<file path="src/rtl/mem_access.sv">
// rtl/mem_access.sv - RV32I memory-access stage: classify, lane-align, request/ack, load extract
module mem_access #(
    parameter int unsigned TIMEOUT = 255
) (
    input  logic        clk,
    input  logic        reset,
    input  logic        start_i,
    input  logic [31:0] ir_i,
    input  logic [31:0] addr_i,
    input  logic [31:0] store_data_i,
    output logic        dmem_req_o,
    output logic        dmem_we_o,
    output logic [31:0] dmem_addr_o,
    output logic [3:0]  dmem_be_o,
    output logic [31:0] dmem_wdata_o,
    input  logic [31:0] dmem_rdata_i,
    input  logic        dmem_ack_i,
    output logic [31:0] mem_o,
    output logic        done_o,
    output logic        busy_o,
    output logic [1:0]  fault_o
);

    localparam logic [6:0] OP_LOAD  = 7'b0000011;
    localparam logic [6:0] OP_STORE = 7'b0100011;
    localparam logic [7:0] CNT_LAST = 8'(TIMEOUT - 1);

    localparam logic [1:0] FAULT_NONE  = 2'b00;
    localparam logic [1:0] FAULT_ALIGN = 2'b01;
    localparam logic [1:0] FAULT_F3    = 2'b10;
    localparam logic [1:0] FAULT_TMO   = 2'b11;

    typedef enum logic [1:0] {
        S_IDLE,
        S_REQ,
        S_DONE
    } state_t;

    state_t      state, state_next;

    logic        is_load_q, is_store_q;
    logic [2:0]  f3_q;
    logic [31:0] addr_q;
    logic [31:0] sdata_q;
    logic [7:0]  cnt;
    logic [1:0]  fault_q;
    logic [31:0] mem_q;

    logic        in_load, in_store, in_f3_legal, in_aligned, in_go_req;
    logic [1:0]  in_fault;
    logic        accept, timeout_hit;
    logic [31:0] load_value;
    logic [31:0] rdata_sh;
    logic [3:0]  lane_be;
    logic [31:0] lane_wdata;

    // Only the opcode and funct3 fields of the instruction matter here.
    logic unused_ir;
    assign unused_ir = ^{ir_i[31:15], ir_i[11:7]};

    assign accept      = (state == S_IDLE) && start_i;
    assign timeout_hit = (cnt == CNT_LAST);

    // Classify the incoming instruction: legality of funct3 and address alignment.
    always_comb begin
        in_load     = (ir_i[6:0] == OP_LOAD);
        in_store    = (ir_i[6:0] == OP_STORE);
        in_f3_legal = 1'b0;
        in_aligned  = 1'b0;
        in_fault    = FAULT_NONE;
        if (in_load) begin
            in_f3_legal = (ir_i[14:12] inside {3'b000, 3'b001, 3'b010, 3'b100, 3'b101});
        end else if (in_store) begin
            in_f3_legal = (ir_i[14:12] inside {3'b000, 3'b001, 3'b010});
        end
        case (ir_i[13:12])
            2'b00:   in_aligned = 1'b1;
            2'b01:   in_aligned = ~addr_i[0];
            2'b10:   in_aligned = (addr_i[1:0] == 2'b00);
            default: in_aligned = 1'b0;
        endcase
        if (in_load || in_store) begin
            if (!in_f3_legal) begin
                in_fault = FAULT_F3;
            end else if (!in_aligned) begin
                in_fault = FAULT_ALIGN;
            end
        end
        in_go_req = (in_load || in_store) && in_f3_legal && in_aligned;
    end

    // Next-state logic for the IDLE -> (REQ) -> DONE -> IDLE sequence.
    always_comb begin
        state_next = state;
        case (state)
            S_IDLE: begin
                if (start_i) begin
                    state_next = in_go_req ? S_REQ : S_DONE;
                end
            end
            S_REQ: begin
                if (dmem_ack_i || timeout_hit) begin
                    state_next = S_DONE;
                end
            end
            S_DONE:  state_next = S_IDLE;
            default: state_next = S_IDLE;
        endcase
    end

    // State register.
    always_ff @(posedge clk) begin
        if (!reset) begin
            state <= S_IDLE;
        end else begin
            state <= state_next;
        end
    end

    // Capture the instruction context at start so execute may move on.
    always_ff @(posedge clk) begin
        if (!reset) begin
            is_load_q  <= 1'b0;
            is_store_q <= 1'b0;
            f3_q       <= 3'b000;
            addr_q     <= 32'h0;
            sdata_q    <= 32'h0;
        end else if (accept) begin
            is_load_q  <= in_load;
            is_store_q <= in_store;
            f3_q       <= ir_i[14:12];
            addr_q     <= addr_i;
            sdata_q    <= store_data_i;
        end
    end

    // Wait-cycle counter: cleared at start, counts each cycle spent in REQ.
    always_ff @(posedge clk) begin
        if (!reset) begin
            cnt <= 8'h0;
        end else if (accept) begin
            cnt <= 8'h0;
        end else if (state == S_REQ) begin
            cnt <= cnt + 8'h1;
        end
    end

    // Fault status: set at every start, overridden by a timeout; ack beats timeout.
    always_ff @(posedge clk) begin
        if (!reset) begin
            fault_q <= FAULT_NONE;
        end else if (accept) begin
            fault_q <= in_fault;
        end else if (state == S_REQ && !dmem_ack_i && timeout_hit) begin
            fault_q <= FAULT_TMO;
        end
    end

    // Load result register: only a completed load updates it.
    always_ff @(posedge clk) begin
        if (!reset) begin
            mem_q <= 32'h0;
        end else if (state == S_REQ && dmem_ack_i && is_load_q) begin
            mem_q <= load_value;
        end
    end

    // Byte-lane placement of store data and byte enables.
    always_comb begin
        lane_be    = 4'b1111;
        lane_wdata = 32'h0;
        if (is_store_q) begin
            case (f3_q[1:0])
                2'b00: begin
                    lane_be    = 4'b0001 << addr_q[1:0];
                    lane_wdata = {4{sdata_q[7:0]}};
                end
                2'b01: begin
                    lane_be    = 4'b0011 << addr_q[1:0];
                    lane_wdata = {2{sdata_q[15:0]}};
                end
                default: begin
                    lane_be    = 4'b1111;
                    lane_wdata = sdata_q;
                end
            endcase
        end
    end

    // Shift the addressed bytes down to bit 0 and extend per funct3.
    always_comb begin
        rdata_sh = dmem_rdata_i >> {addr_q[1:0], 3'b000};
        case (f3_q)
            3'b000:  load_value = {{24{rdata_sh[7]}}, rdata_sh[7:0]};
            3'b100:  load_value = {24'h0, rdata_sh[7:0]};
            3'b001:  load_value = {{16{rdata_sh[15]}}, rdata_sh[15:0]};
            3'b101:  load_value = {16'h0, rdata_sh[15:0]};
            default: load_value = dmem_rdata_i;
        endcase
    end

    // Memory-side outputs are driven only while a request is outstanding.
    always_comb begin
        dmem_req_o   = (state == S_REQ);
        dmem_we_o    = dmem_req_o && is_store_q;
        dmem_addr_o  = dmem_req_o ? {addr_q[31:2], 2'b00} : 32'h0;
        dmem_be_o    = dmem_req_o ? lane_be : 4'b0000;
        dmem_wdata_o = dmem_req_o ? lane_wdata : 32'h0;
        done_o       = (state == S_DONE);
        busy_o       = (state != S_IDLE);
        mem_o        = mem_q;
        fault_o      = fault_q;
    end

endmodule

</file>
<file path="config.mk">
export PLATFORM = ihp-sg13g2
export DESIGN_NAME = mem_access
export DESIGN_NICKNAME = d
export VERILOG_FILES = /design/src/rtl/mem_access.sv
export SDC_FILE = /design/constraint.sdc
export NUM_CORES = 1
export LEC_CHECK = 0
export BUFFER_PORTS_ARGS = -buffer_cell sg13g2_buf_2
export CAP_MARGIN = 0
export CELL_PAD_IN_SITES_DETAIL_PLACEMENT = 1
export CELL_PAD_IN_SITES_GLOBAL_PLACEMENT = 1
export CORE_UTILIZATION = 36
export CTS_CLUSTER_SIZE = 8
export DETAILED_ROUTE_END_ITERATION = 8
export PLACE_DENSITY_LB_ADDON = 0.1
export SLEW_MARGIN = 20
export SYNTH_ARGS = -nofsm -noshare
export SYNTH_HDL_FRONTEND = slang
export SYNTH_SLANG_ARGS = --single-unit
</file>
<file path="constraint.sdc">
create_clock -name clk -period 1 [get_ports clk]
set_input_delay 0.2 -clock clk [delete_from_list [all_inputs] [get_ports clk]]
set_output_delay 0.2 -clock clk [all_outputs]
set_load 0.03 [all_outputs]
</file>
# [After elaboration in Yosys (flattened, before gate mapping)]
# Index checks and enable logic that the tools add are counted.
# W data, S select, Z words.
[totals] out_inout_bits=106 elab_cells=75 input_bits=132 ff_bits=113
[op_classes] mux=20 n_reduce_logical=23 shifts=3 eq_ne=17 n_bitwise=2 add_sub_neg=1
[ops] operator="$pmux W32 S4" count=1
[ops] operator="$mux W32" count=3
[ops] operator="$pmux W32 S2" count=1
[ops] operator="$shr A32 B5 Y16" count=1
[ops] operator="$mux W2" count=7
[ops] operator="$eq A3 B3 Y1 const B" count=4
[ops] operator="$add A8 B1 Y8 const B" count=1
[ops] operator="$eq A8 B8 Y1 const B" count=1
[ops] operator="$logic_and A1 B1 Y1" count=8
[ops] operator="$logic_not A2 Y1" count=4
[ops] operator="$mux W4" count=2
[ops] operator="$pmux W4 S2" count=1
[ops] operator="$eq A7 B2 Y1 const B" count=1
[ops] operator="$eq A7 B6 Y1 const B" count=1
[ops] operator="$eq A2 B1 Y1 const B" count=3
[ops] operator="$eq A3 B1 Y1 const B" count=2
[ops] operator="$logic_not A3 Y1" count=2
[ops] operator="$reduce_bool A5 Y1" count=1
[ops] operator="$eq A2 B2 Y1 const B" count=2
[ops] operator="$pmux W2 S2" count=1
[ops] operator="$reduce_bool A2 Y1" count=2
[ops] operator="$shl A1 B2 Y4 const A" count=1
[ops] operator="$shl A2 B2 Y4 const A" count=1
[ops] operator="$eq A3 B2 Y1 const B" count=1
[ops] operator="other kinds (10)" count=14

# [Logic depth before layout (Yosys ltp)]
# Gate-level depths: netlist (run 1).
[logic_depth] word_depth=9 ltp_mapped=7 mapped_depth_nobuf=5

# [Worst setup path before layout (run 1)]
# Ideal clock, no wire load.
[synth_path] path_kind="register -> output" startpoint="register state[1]" endpoint="output dmem_wdata_o[12]" required_ps=800 arrival_ps=897 path_stages_with_launch=7 path_buffers=2 setup_slack_ps=-97 cell_sequence="dfrbpq_1 > nand2b_2 > inv_4 > buf_8 > nand2_2 > buf_2 > a21oi_1"
[synth_between] elab_chain_len=2
[synth_rtl] item="from (decl)" line_no="39" text="state_t state, state_next;"
[synth_rtl] item="from (signal assigned)" line_no="116" text="state <= state_next;"
[synth_rtl] item="$eq A2 B1 Y1" line_no="204" text="dmem_req_o = (state == S_REQ);"
[synth_rtl] item="$mux W32" line_no="208" text="dmem_wdata_o = dmem_req_o ? lane_wdata : 32'h0;"
[synth_rtl] item="to (decl)" line_no="15" text="output logic [31:0] dmem_wdata_o,"
# Every way passes these cells.

# [Worst setup path in the final report (run 1)]
[layout_path] startpoint="register state[1]" endpoint="output dmem_wdata_o[0]"
# Same word-level chain as after synthesis.

==> results.md, run 1 <==
- Final period utilization: 139%
- Setup WS post-layout: -0.391 ns
- Final worst path period need: between 1 and 1.5 ns
- Slowest CP cell: dfrbpq_1
- Status: finished, violations left
- First-pass GRT wire length: ~57 mm
- Hold/Removal Path Class: in -> reg
- WL final: around 40 mm
- Worst Hold Depth: 3
- Top-area cell type share of the netlist area: between 40% and 50%
- Post-synth top area cell: dfrbpq_1
- Mapped Cells: about 760
- Clock root buffer: buf_8
- CP Max Fanout: 8
- CTS tree: built
- GR peak layer: Metal2
- Fin. Hold Viols: 0
- Vias post-DR: slightly above 7,000
- Top cells by area, synth: dfrbpq_1 (49%), a21oi_1 (12%), nand2_1 (10%), o21ai_1 (4.4%), and2_1 (3.3%)
- Die area: ~0.045 sq mm
- Commonest non-fill, non-tap cell in the layout: buf_2
- VDD IR max: about 18 mV
- Die width: approximately 210 microns
- Setup Crit Path Kind: reg -> out
- Hold Startpoint: addr_i[13]
- RSZ-0062 raised after global routing: yes
- Failing checks: fanout limit, setup timing
- Final Cell Area: between 0.02 and 0.025 sq mm
- Global Route Metal2 Usage: about 29%
- Critical Path Sink Type: output port
- Largest net degree at the start of global routing: 17
- Placer Congestion: 0.565
- Relative slew slack: about nine tenths
- Wl on Metal2: 23.2 mm
- I/O Pins: approximately 240
- Routed length per placed instance: between 30 and 40 microns
- Critical Path Max Stage Delay: ~0.17 ns
- Placed Area: roughly 0.015 sq mm
- Share of layout cells above drive strength 1: a little under half
- Vias per inst: 5.37
- H-tree Lvls: 5
- Starting Density: 37.0%
- Sequential share of the synthesized area: 48.5%
- Die Ht: 213 microns
- TAP cells: 0
- Clock sink count: approximately 110
- Pleak: around 720 nW
- Vias in the first global route: a little under 8,000
- CORE AREA: around 0.03 sq mm
- Most frequent cells in the layout: buf_2 (180), buf_8 (137), tiehi (113), dfrbpq_1 (107), a21oi_2 (106)
- Fin. max-slew vios: 0
- R2R Path Start: f3_q[0]
- Fillcell total: 1,921
- Max Cap Viol: 0
- DRC Markers: 0
- Ant diodes: 0
- DRT iter0 DRCs: 432
- GR Metal3 Demand/Resource: between 10% and 20%
- Final setup violation count: around 160
- Clock Latency Late Sink: around 0.37 ns
- Skew final: approximately 0.0073 ns
- GRT overflow: 0
- Metal4 Resource Use GR: less than 1%
- Port Buf Inserts: ~210
- Cell Rows: 46
- Gr usage total: 11.2%
- CP Cell Sequence: nand2b_2, inv_4, nand2_2, buf_8, inv_8, buf_16, and2_2, buf_8
- Max clock buf depth: 3
- Nature of the critical path startpoint: register
- Max-fanout violation count: 1
- Pre-antenna DRT Iters: 4
- Worst-Margin Slew: between 0.2 and 0.3 ns
- Average size of a mapped cell: about 15 sq um
- #FFs+latches synth: approximately 110
- Final core occ: approximately two thirds
- Initial antenna violation count: 0
- CP most frequent cell: buf_8
- Metal4 Wirelength: ~760 microns
- Crit path from: state[1]
- Critical Path RT: ~0.80 ns
- Worst path arrival time: between 1 and 1.5 ns
- Syn Std Cell Area: between 0.01 and 0.015 sq mm
- Metal3 routed WL: about 16 mm
- Final net count: around 1,400
- R2r worst-path depth: 10
- Fmax: between 0.7 and 0.8 GHz
- Remaining antenna violation count: 0
- Unique masters post-synth: 35
- Synth warnings: 1
- CTS Buf Count: 49
- Power density over the cells: roughly 710 mW/mm^2
- Area delta synth->final: 82.8%
- Final HPWL DP: about 26 mm
- Clock Pin Slew Worst Setup and Hold Paths: ~0.020 ns
-- power breakdown --
| part | total (mW) | switching, mW | internal [mW] |
|---|---|---|---|
| Combinational | 1.57 | 0.758 | 0.815 |
| Clock | 6.77 | 1.99 | 4.78 |
| Sequential | 6.39 | 0.0771 | 6.32 |
-- final timing paths --
path | slack, ns | endpoint
min | 0.03 | addr_q[13]
max reg2reg | -0.24 | mem_o[27]
max | -0.39 | dmem_wdata_o[0]
min reg2reg | 0.30 | addr_q[6]
-- metrics by stage --
step	total power, mW	setup TNS [ns]	hold WS [ns]	setup WS (ns)	std cells
4_1_cts	14.5	-28.37	0.000253	-0.403	1303
3_5_place_dp	7.44	-5.62	0.282	-0.158	1165
2_1_floorplan	6.94	-1.01	0.275	-0.0563	870
3_3_place_gp	7.42	-3.33	0.276	-0.0919	1165
5_1_grt	15.2	-40.92	0.00343	-0.466	1320
6_report	14.7	-28.44	0.0257	-0.391	1320
-- cells by family after synthesis --
family | share of synthesized area [%]
xor gates and xnor gates | 0.890
and+or+nand+nor | 23.9
AOI/OAI and AO/OA | 18.0
muxes | 2.23
DFF | 48.5
buffers and inverters | 6.39
other | 0.127
-- layer usage --
metal	up-vias	part of all wire [%]
Metal1	3650	-
Metal2	3342	57
Metal3	96	41
Metal4	0	1.9
Metal5	-	0
-- flip-flops by register name (all words and copies together), names as in the netlist --
| signal | count |
|---|---|
| mem_o | 32 |
| is_load_q | 1 |
| f3_q | 3 |
| state | 2 |
| addr_q | 32 |
| is_store_q | 1 |
| sdata_q | 32 |
| fault_o | 2 |
| cnt | 8 |
-- repair_timing --
| action | CTS | global route |
|---|---|---|
| gates resized for setup | 293 | 146 |
| hold buffers | 50 | 5 |
| endpoints found under the hold margin | 50 | 5 |
| pin swaps | 76 | 98 |
| setup buffers | 26 | 16 |
| endpoints found under the setup margin | 124 | 179 |
-- worst max-delay path: cells and delay by family, from the launching register on --
kind / cells / cell delay, ns
buf+inv: 5 / 0.34
simple gates: 3 / 0.30
flops: 1 / 0.17
-- cells in the mapped netlist --
| cell type | count |
|---|---|
| and3_1 | 1 |
| tielo | 1 |
| nand3_1 | 18 |
| mux2_1 | 14 |
| buf_4 | 7 |
| buf_1 | 30 |
| a21oi_2 | 1 |
| nor2_2 | 2 |
| nand3b_1 | 10 |
| buf_2 | 19 |
| nand4_1 | 2 |
| nor4_1 | 3 |
| and4_1 | 1 |
| or3_1 | 2 |
| buf_8 | 7 |
| nor3_1 | 7 |
| nor4_2 | 2 |
| tiehi | 1 |
| and2_1 | 42 |
| nor2b_2 | 1 |
| nor2b_1 | 13 |
| inv_4 | 1 |
| a21oi_1 | 152 |
| nand2_1 | 160 |
| xnor2_1 | 7 |
| inv_2 | 1 |
| nand2_2 | 2 |
| nand2b_1 | 27 |
| a221oi_1 | 11 |
| o21ai_1 | 55 |
| dfrbpq_1 | 113 |
| nand2b_2 | 1 |
| nor2_1 | 31 |
| or2_1 | 2 |
| inv_1 | 10 |
-- cell type report --
type                       count  area, sq um  area share (%)
timing repair buffer         449         6670            32.0
multi-input combinational    567         6130            29.4
sequential                   113         5550            26.6
clock buffer                  49         1500            7.21
tie                          115          835            4.00
inverter                      12         96.2           0.461
clock inverter                15         81.6           0.391
No activity file was read; power rests on OpenSTA's default activity.
==> run 2: changes to the inputs <==
--- a/config.mk
+++ b/config.mk
@@ -12,8 +12,10 @@
 export CORE_UTILIZATION = 36
 export CTS_CLUSTER_SIZE = 8
 export DETAILED_ROUTE_END_ITERATION = 8
+export MAX_ROUTING_LAYER = Metal4
 export PLACE_DENSITY_LB_ADDON = 0.1
-export SLEW_MARGIN = 20
+export REMOVE_ABC_BUFFERS = 1
+export SLEW_MARGIN = 25
 export SYNTH_ARGS = -nofsm -noshare
 export SYNTH_HDL_FRONTEND = slang
 export SYNTH_SLANG_ARGS = --single-unit
==> run 2 against run 1 <==
The flow still finishes with violations (fanout limit, setup timing). Die area stayed put. Sequential power hardly changed. Worst setup slack worse by 0.015 ns. Clock power is 0.7% lower. Largest cell class unchanged. Highest routed layer unchanged.
==> results.md, run 2 (synthesized netlist as in run 1, its figures left out) <==
- Initial antenna violation count: 0 (unchanged)
- CP Cell Sequence: nand2b_2, inv_4, nand2_2, buf_8, inv_4, buf_8, and2_2, buf_8 (was nand2b_2, inv_4, nand2_2, buf_8, inv_8, buf_16, and2_2, buf_8)
- Vias per inst: 5.34 (was 5.37)
- Starting Density: 37.0% (unchanged)
- Max clock buf depth: 3 (unchanged)
- FF-to-FF End: mem_o[11] (was mem_o[27])
- Relative slew slack: 91.5% (was 90.0%)
- Hold slack: 0.0173 ns (was 0.0257 ns)
- Failing checks: fanout limit, setup timing (unchanged)
- Cell Rows: 46 (unchanged)
- Final setup violation count: 183 (was 163)
- Clock Pin Slew Worst Setup and Hold Paths: 0.02 ns (about the same)
- Fin. Hold Viols: 0 (unchanged)
- RSZ-0062 raised after global routing: yes (unchanged)
- Final period utilization: 141% (was 139%)
- WL final: 36.9 mm (was 40.4 mm)
- TAP cells: 0 (unchanged)
- CORE AREA: 0.0309 sq mm (unchanged)
- Max Cap Viol: 0 (unchanged)
- Commonest non-fill, non-tap cell in the layout: buf_2 (unchanged)
- Die area: 0.0454 sq mm (unchanged)
- Die Ht: 213 microns (unchanged)
- Placed Area: 0.0152 sq mm (was 0.0153 sq mm)
- Vias post-DR: 6,925 (was 7,088)
- Fin. max-slew vios: 0 (unchanged)
- Remaining antenna violation count: 0 (unchanged)
- Critical Path Sink Type: output port (unchanged)
- CTS Buf Count: 49 (unchanged)
- Placer Congestion: 0.715 (was 0.565)
- R2R Path Start: state[1] (was f3_q[0])
- Post-route setup TNS: -36.62 ns (was -28.44 ns)
- DRT iter0 DRCs: 339 (was 432)
- H-tree Lvls: 5 (unchanged)
- Final worst path period need: 1.41 ns (was 1.39 ns)
- Final HPWL DP: 25.6 mm (was 25.9 mm)
- Pleak: 760 nW (was 716 nW)
- CP Max Fanout: 8 (unchanged)
- Largest net degree at the start of global routing: 17 (unchanged)
- Reg-to-reg slack, setup: -0.24 ns (about the same)
- Gr usage total: 13.9% (was 11.2%)
- Worst-Margin Slew: 0.214 ns (was 0.250 ns)
- Setup Crit Path Kind: reg -> out (unchanged)
- Die width: 213 microns (unchanged)
- Hold/Removal Path Class: in -> reg (unchanged)
- Routed length per placed instance: 28.4 microns (was 30.6 microns)
- Area delta synth->final: 74.4% (was 82.8%)
- Skew final: 0.0139 ns (was 0.00734 ns)
- Slowest CP cell: dfrbpq_1 (unchanged)
- Clock Latency Late Sink: 0.37 ns (about the same)
- Clock root buffer: buf_8 (unchanged)
- CP most frequent cell: buf_8 (unchanged)
- I/O Pins: 238 (unchanged)
- Nature of the critical path startpoint: register (unchanged)
- Status: finished, violations left (unchanged)
- Critical Path Max Stage Delay: 0.18 ns (was 0.17 ns)
- Final Cell Area: 0.0199 sq mm (was 0.0209 sq mm)
- Share of layout cells above drive strength 1: 35.4% (was 46.1%)
- R2r worst-path depth: 11 (was 10)
- Crit path from: state[1] (unchanged)
- Worst path arrival time: 1.21 ns (was 1.19 ns)
- DRC Markers: 0 (unchanged)
- Clock sink count: 113 (unchanged)
- Power density over the cells: 726 mW/mm^2 (was 706 mW/mm^2)
- GRT overflow: 0 (unchanged)
- Fmax: 0.711 GHz (was 0.719 GHz)
- First-pass GRT wire length: 52.3 mm (was 57.4 mm)
- Pre-CTS setup slack: -0.0923 ns (was -0.158 ns)
- Vias in the first global route: 7,382 (was 7,696)
- Max-fanout violation count: 1 (unchanged)
- Final net count: 1,417 (was 1,439)
- CP Capture Point: dmem_wdata_o[0] (unchanged)
- CTS tree: built (unchanged)
- Most frequent cells in the layout: buf_2 (174), nand2_1 (155), buf_8 (140), tiehi (113), dfrbpq_1 (110) (was buf_2 (180), buf_8 (137), tiehi (113), dfrbpq_1 (107), a21oi_2 (106))
- Critical Path RT: 0.80 ns (about the same)
- Pre-antenna DRT Iters: 4 (unchanged)
- VDD IR max: 15.0 mV (was 18.5 mV)
- Setup WS post-layout: -0.406 ns (was -0.391 ns)
- Ant diodes: 0 (unchanged)
- Port Buf Inserts: 213 (unchanged)
[run 2: how the worst min path moves through the flow]
| stage | startpoint | to | slack (ns) | depth (start not counted) |
|---|---|---|---|---|
| CTS | addr_i[14] | addr_q[14] | 0.0005 | 3 |
| finish | addr_i[5] | addr_q[5] | 0.02 | 3 |
| floorplan | sdata_q[24] | sdata_q[24] | 0.28 | 2 |
| global placement | mem_o[3] | mem_o[3] | 0.28 | 2 |
| global route | addr_i[5] | addr_q[5] | -0.005 | 3 |
| detailed placement | mem_o[2] | mem_o[2] | 0.28 | 2 |
[run 2: final cells by class]
cell class,count,area [sq um]
Fill cell,1978,11000
Timing Repair Buffer,427,6360
Sequential cell,113,5540
Multi-Input combinational cell,567,5500
Clock buffer,49,1500
Tie cell,115,835
Clock inverter,15,81.6
Inverter,12,76.2
[run 2: power by group]
part,internal (mW),switching (mW)
sequential,6.32,0.0685
clock,4.78,1.94
combinational,0.695,0.645
[run 2: layer usage]
metal	track usage [%]	part of all wire, %	up-vias	routed length [microns]
Metal1	-	-	3607	-
Metal2	26.1	58	3243	21500
Metal3	15.3	40	75	14800
Metal4	0	1.5	0	548
Metal5	-	0	-	0
[run 2: critical path, delay by kind of cell, from the launching register on]
kind          cells  cell delay (ns)
buf+inv           5             0.35
flops             1             0.18
simple gates      3             0.31
[run 2: what timing repair did]
action | CTS | global route
endpoints found under the hold margin | 45 | 3
resized for setup | 144 | 137
endpoints found under the setup margin | 175 | 183
hold buffers | 45 | 3
pin swaps | 14 | 26
setup buffers | 22 | 11
[run 2: stage by stage]
stage	total power [mW]	utilization (%)	instances
after floorplan	6.85	-	807
after global routing	14.9	64.4	1298
after detailed placement	7.45	49.4	1157
after CTS	14.4	60.7	1286
final	14.4	64.4	1298
after global placement	7.43	49.3	1156
==> run 3: changes to the inputs <==
--- a/config.mk
+++ b/config.mk
@@ -9,6 +9,7 @@
 export CAP_MARGIN = 0
 export CELL_PAD_IN_SITES_DETAIL_PLACEMENT = 1
 export CELL_PAD_IN_SITES_GLOBAL_PLACEMENT = 1
+export CORE_MARGIN = 25
 export CORE_UTILIZATION = 36
 export CTS_CLUSTER_SIZE = 8
 export DETAILED_ROUTE_END_ITERATION = 8
==> run 3 against run 2 <==
The flow still finishes with violations (fanout limit, setup timing). Cell count stayed put. Worst hold slack hardly changed. Highest routed layer unchanged. Worst setup slack better by 0.031 ns. Critical path depth is 1 lower. Clock skew shrank 0.0057 ns. Total power is 0.15% lower.
==> results.md, run 3 (synthesized netlist as in run 1, its figures left out) <==
- Status: finished, violations left (unchanged)
- Failing checks: fanout limit, setup timing (unchanged)
- I/O Pins: 238 (unchanged)
- Vias post-DR: 6,874 (was 6,925)
- Relative slew slack: 91.7% (was 91.5%)
- Most frequent cells in the layout: buf_2 (180), nand2_1 (154), buf_8 (136), a21oi_1 (134), tiehi (113) (was buf_2 (174), nand2_1 (155), buf_8 (140), tiehi (113), dfrbpq_1 (110))
- Power density over the cells: 746 mW/mm^2 (was 726 mW/mm^2)
- Max-fanout violation count: 1 (unchanged)
- FF-to-FF End: addr_q[7] (was mem_o[11])
- P_int: 11.8 mW (about the same)
- Die width: 228 microns (was 213 microns)
- Share of layout cells above drive strength 1: 32.5% (was 35.4%)
- First-pass GRT wire length: 55.0 mm (was 52.3 mm)
- Clock root buffer: buf_8 (unchanged)
- DRC Markers: 0 (unchanged)
- Commonest non-fill, non-tap cell in the layout: buf_2 (unchanged)
- VDD IR max: 21.1 mV (was 15.0 mV)
- Sw frac: 18.5% (was 18.3%)
- Clock network power share: 46.9% (was 46.5%)
- CORE AREA: 0.0308 sq mm (was 0.0309 sq mm)
- Worst path arrival time: 1.17 ns (was 1.21 ns)
- RSZ-0062 raised after global routing: yes (unchanged)
- NetSw: 2.66 mW (was 2.65 mW)
- WL final: 37.5 mm (was 36.9 mm)
- Critical Path RT: 0.80 ns (about the same)
- Max Cap Viol: 0 (unchanged)
- Pleak: 777 nW (was 760 nW)
- Initial antenna violation count: 0 (unchanged)
- Skew final: 0.00820 ns (was 0.0139 ns)
- Vias per inst: 5.30 (was 5.34)
- CP Max Fanout: 7 (was 8)
- Largest net degree at the start of global routing: 17 (unchanged)
- Final setup violation count: 182 (was 183)
- Fmax: 0.727 GHz (was 0.711 GHz)
- Final HPWL DP: 27.2 mm (was 25.6 mm)
- Final period utilization: 137% (was 141%)
- Nature of the critical path startpoint: register (unchanged)
- Final core occ: 62.7% (was 64.4%)
- Reg-to-reg slack, setup: -0.24 ns (about the same)
- Sequential share of power: 44.3% (was 44.2%)
- Pre-antenna DRT Iters: 4 (unchanged)
- Fin. Hold Viols: 0 (unchanged)
- R2R Path Start: state[1] (unchanged)
- Starting Density: 37.1% (was 37.0%)
- R2r worst-path depth: 8 (was 11)
- Fin. max-slew vios: 0 (unchanged)
- TAP cells: 0 (unchanged)
- CTS tree: built (unchanged)
- Die Ht: 228 microns (was 213 microns)
- Setup WS post-layout: -0.375 ns (was -0.406 ns)
- Combinational power share: 8.9% (was 9.3%)
- Ant diodes: 0 (unchanged)
- Clock Pin Slew Worst Setup and Hold Paths: 0.03 ns (was 0.02 ns)
- Port Buf Inserts: 213 (unchanged)
- Hold/Removal Path Class: in -> reg (unchanged)
- Critical Path Sink Type: output port (unchanged)
- Die area: 0.0520 sq mm (was 0.0454 sq mm)
- Worst Hold Depth: 3 (unchanged)
- Remaining antenna violation count: 0 (unchanged)
- GRT overflow: 0 (unchanged)
- Hold path endpoint: sdata_q[24] (was addr_q[5])
- Routed length per placed instance: 28.9 microns (was 28.4 microns)
- Clock Latency Late Sink: 0.37 ns (about the same)
- Clock sink count: 113 (unchanged)
- Area delta synth->final: 69.3% (was 74.4%)
- Gr usage total: 13.0% (was 13.9%)
- Placed Area: 0.0151 sq mm (was 0.0152 sq mm)
- Vias in the first global route: 7,475 (was 7,382)
- Worst-Margin Slew: 0.209 ns (was 0.214 ns)
- Final Cell Area: 0.0193 sq mm (was 0.0199 sq mm)
- Fillcell total: 2,001 (was 1,978)
- Final worst path period need: 1.37 ns (was 1.41 ns)
- H-tree Lvls: 5 (unchanged)
- Max clock buf depth: 3 (unchanged)
- # placed instances: 1,156 (was 1,157)
- Final net count: 1,417 (unchanged)
- Setup Crit Path Kind: reg -> out (unchanged)
- DRT iter0 DRCs: 349 (was 339)
- Placer Congestion: 0.705 (was 0.715)
- Hold Startpoint: store_data_i[24] (was addr_i[5])
- Cell Rows: 46 (unchanged)
- CTS Buf Count: 49 (unchanged)
- Non-filler instance count after layout: 1,298 (unchanged)
## run 3: cell count changes in the layout (fill, tap and decap cells not counted), moves of 4 or more
| cell | change |
|---|---|
| nor2_2 | +4 |
| a21oi_1 | +30 |
| buf_1 | +14 |
| buf_2 | +6 |
| a21oi_2 | -30 |
| buf_4 | -7 |
| nor2_1 | -4 |
| and2_1 | +6 |
| buf_16 | -9 |
| and2_2 | -6 |
| buf_8 | -4 |
## run 3: what timing repair did
item,CTS,global route
endpoints found under the setup margin,173,183
hold buffers,45,3
setup buffers,25,9
hold endpoints to repair,45,3
pin swaps,18,14
gates resized for setup,186,59
## run 3: critical path: stages, from the launching register on
cell,delay (ns)
dfrbpq_1,0.17
nand2b_2,0.12
inv_4,0.05
nand2_2,0.05
buf_8,0.10
buf_8,0.09
a21oi_1,0.08
buf_4,0.13
## run 3: power by group through the flow
stage                     sequential (mW)  combinational (mW)  clock, mW
final                                6.38                1.28       6.76
after global routing                 6.39                1.39       7.09
after CTS                            6.38                1.20       6.83
after detailed placement             6.42                1.01          0
after global placement               6.42               0.997          0
after floorplan                      6.44               0.417          0
## run 3: worst max path at each step
stage | start | endpoint | slack [ns] | depth (start not counted)
after floorplan | state[0] | state[0] | -0.71 | 4
after global placement | f3_q[0] | mem_o[30] | -0.07 | 6
after detailed placement | ir_i[6] | state[1] | -0.1 | 6
after CTS | state[1] | dmem_wdata_o[1] | -0.40 | 8
after global routing | f3_q[0] | dmem_wdata_o[31] | -0.46 | 6
final | state[1] | dmem_wdata_o[15] | -0.37 | 7
## run 3: layer usage
layer	track usage [%]	routed length (microns)	vias to the layer above	part of all wire, %
Metal5	-	0	-	0
Metal4	0	533	0	1.4
Metal3	13.9	15200	80	40
Metal2	24.9	21800	3189	58
Metal1	-	-	3605	-
## run 3: metrics by stage
stage	power [mW]	hold slack, ns	setup slack (ns)	TNS [ns]
finish	14.4	0.0177	-0.375	-37.90
global route	14.9	0.00169	-0.462	-50.02
CTS	14.4	0.000103	-0.396	-30.65
detailed placement	7.44	0.286	-0.0993	-6.06
global placement	7.42	0.280	-0.0737	-4.31
floorplan	6.85	0.275	-0.711	-81.24
## run 3: cell type report
type,instances,area [sq um],area share [%]
inverter,12,102,0.526
timing repair buffer,427,5910,30.6
clock buffer,49,1500,7.78
sequential,113,5550,28.7
multi-input combinational,567,5340,27.6
clock inverter,15,81.6,0.423
tie,115,835,4.32
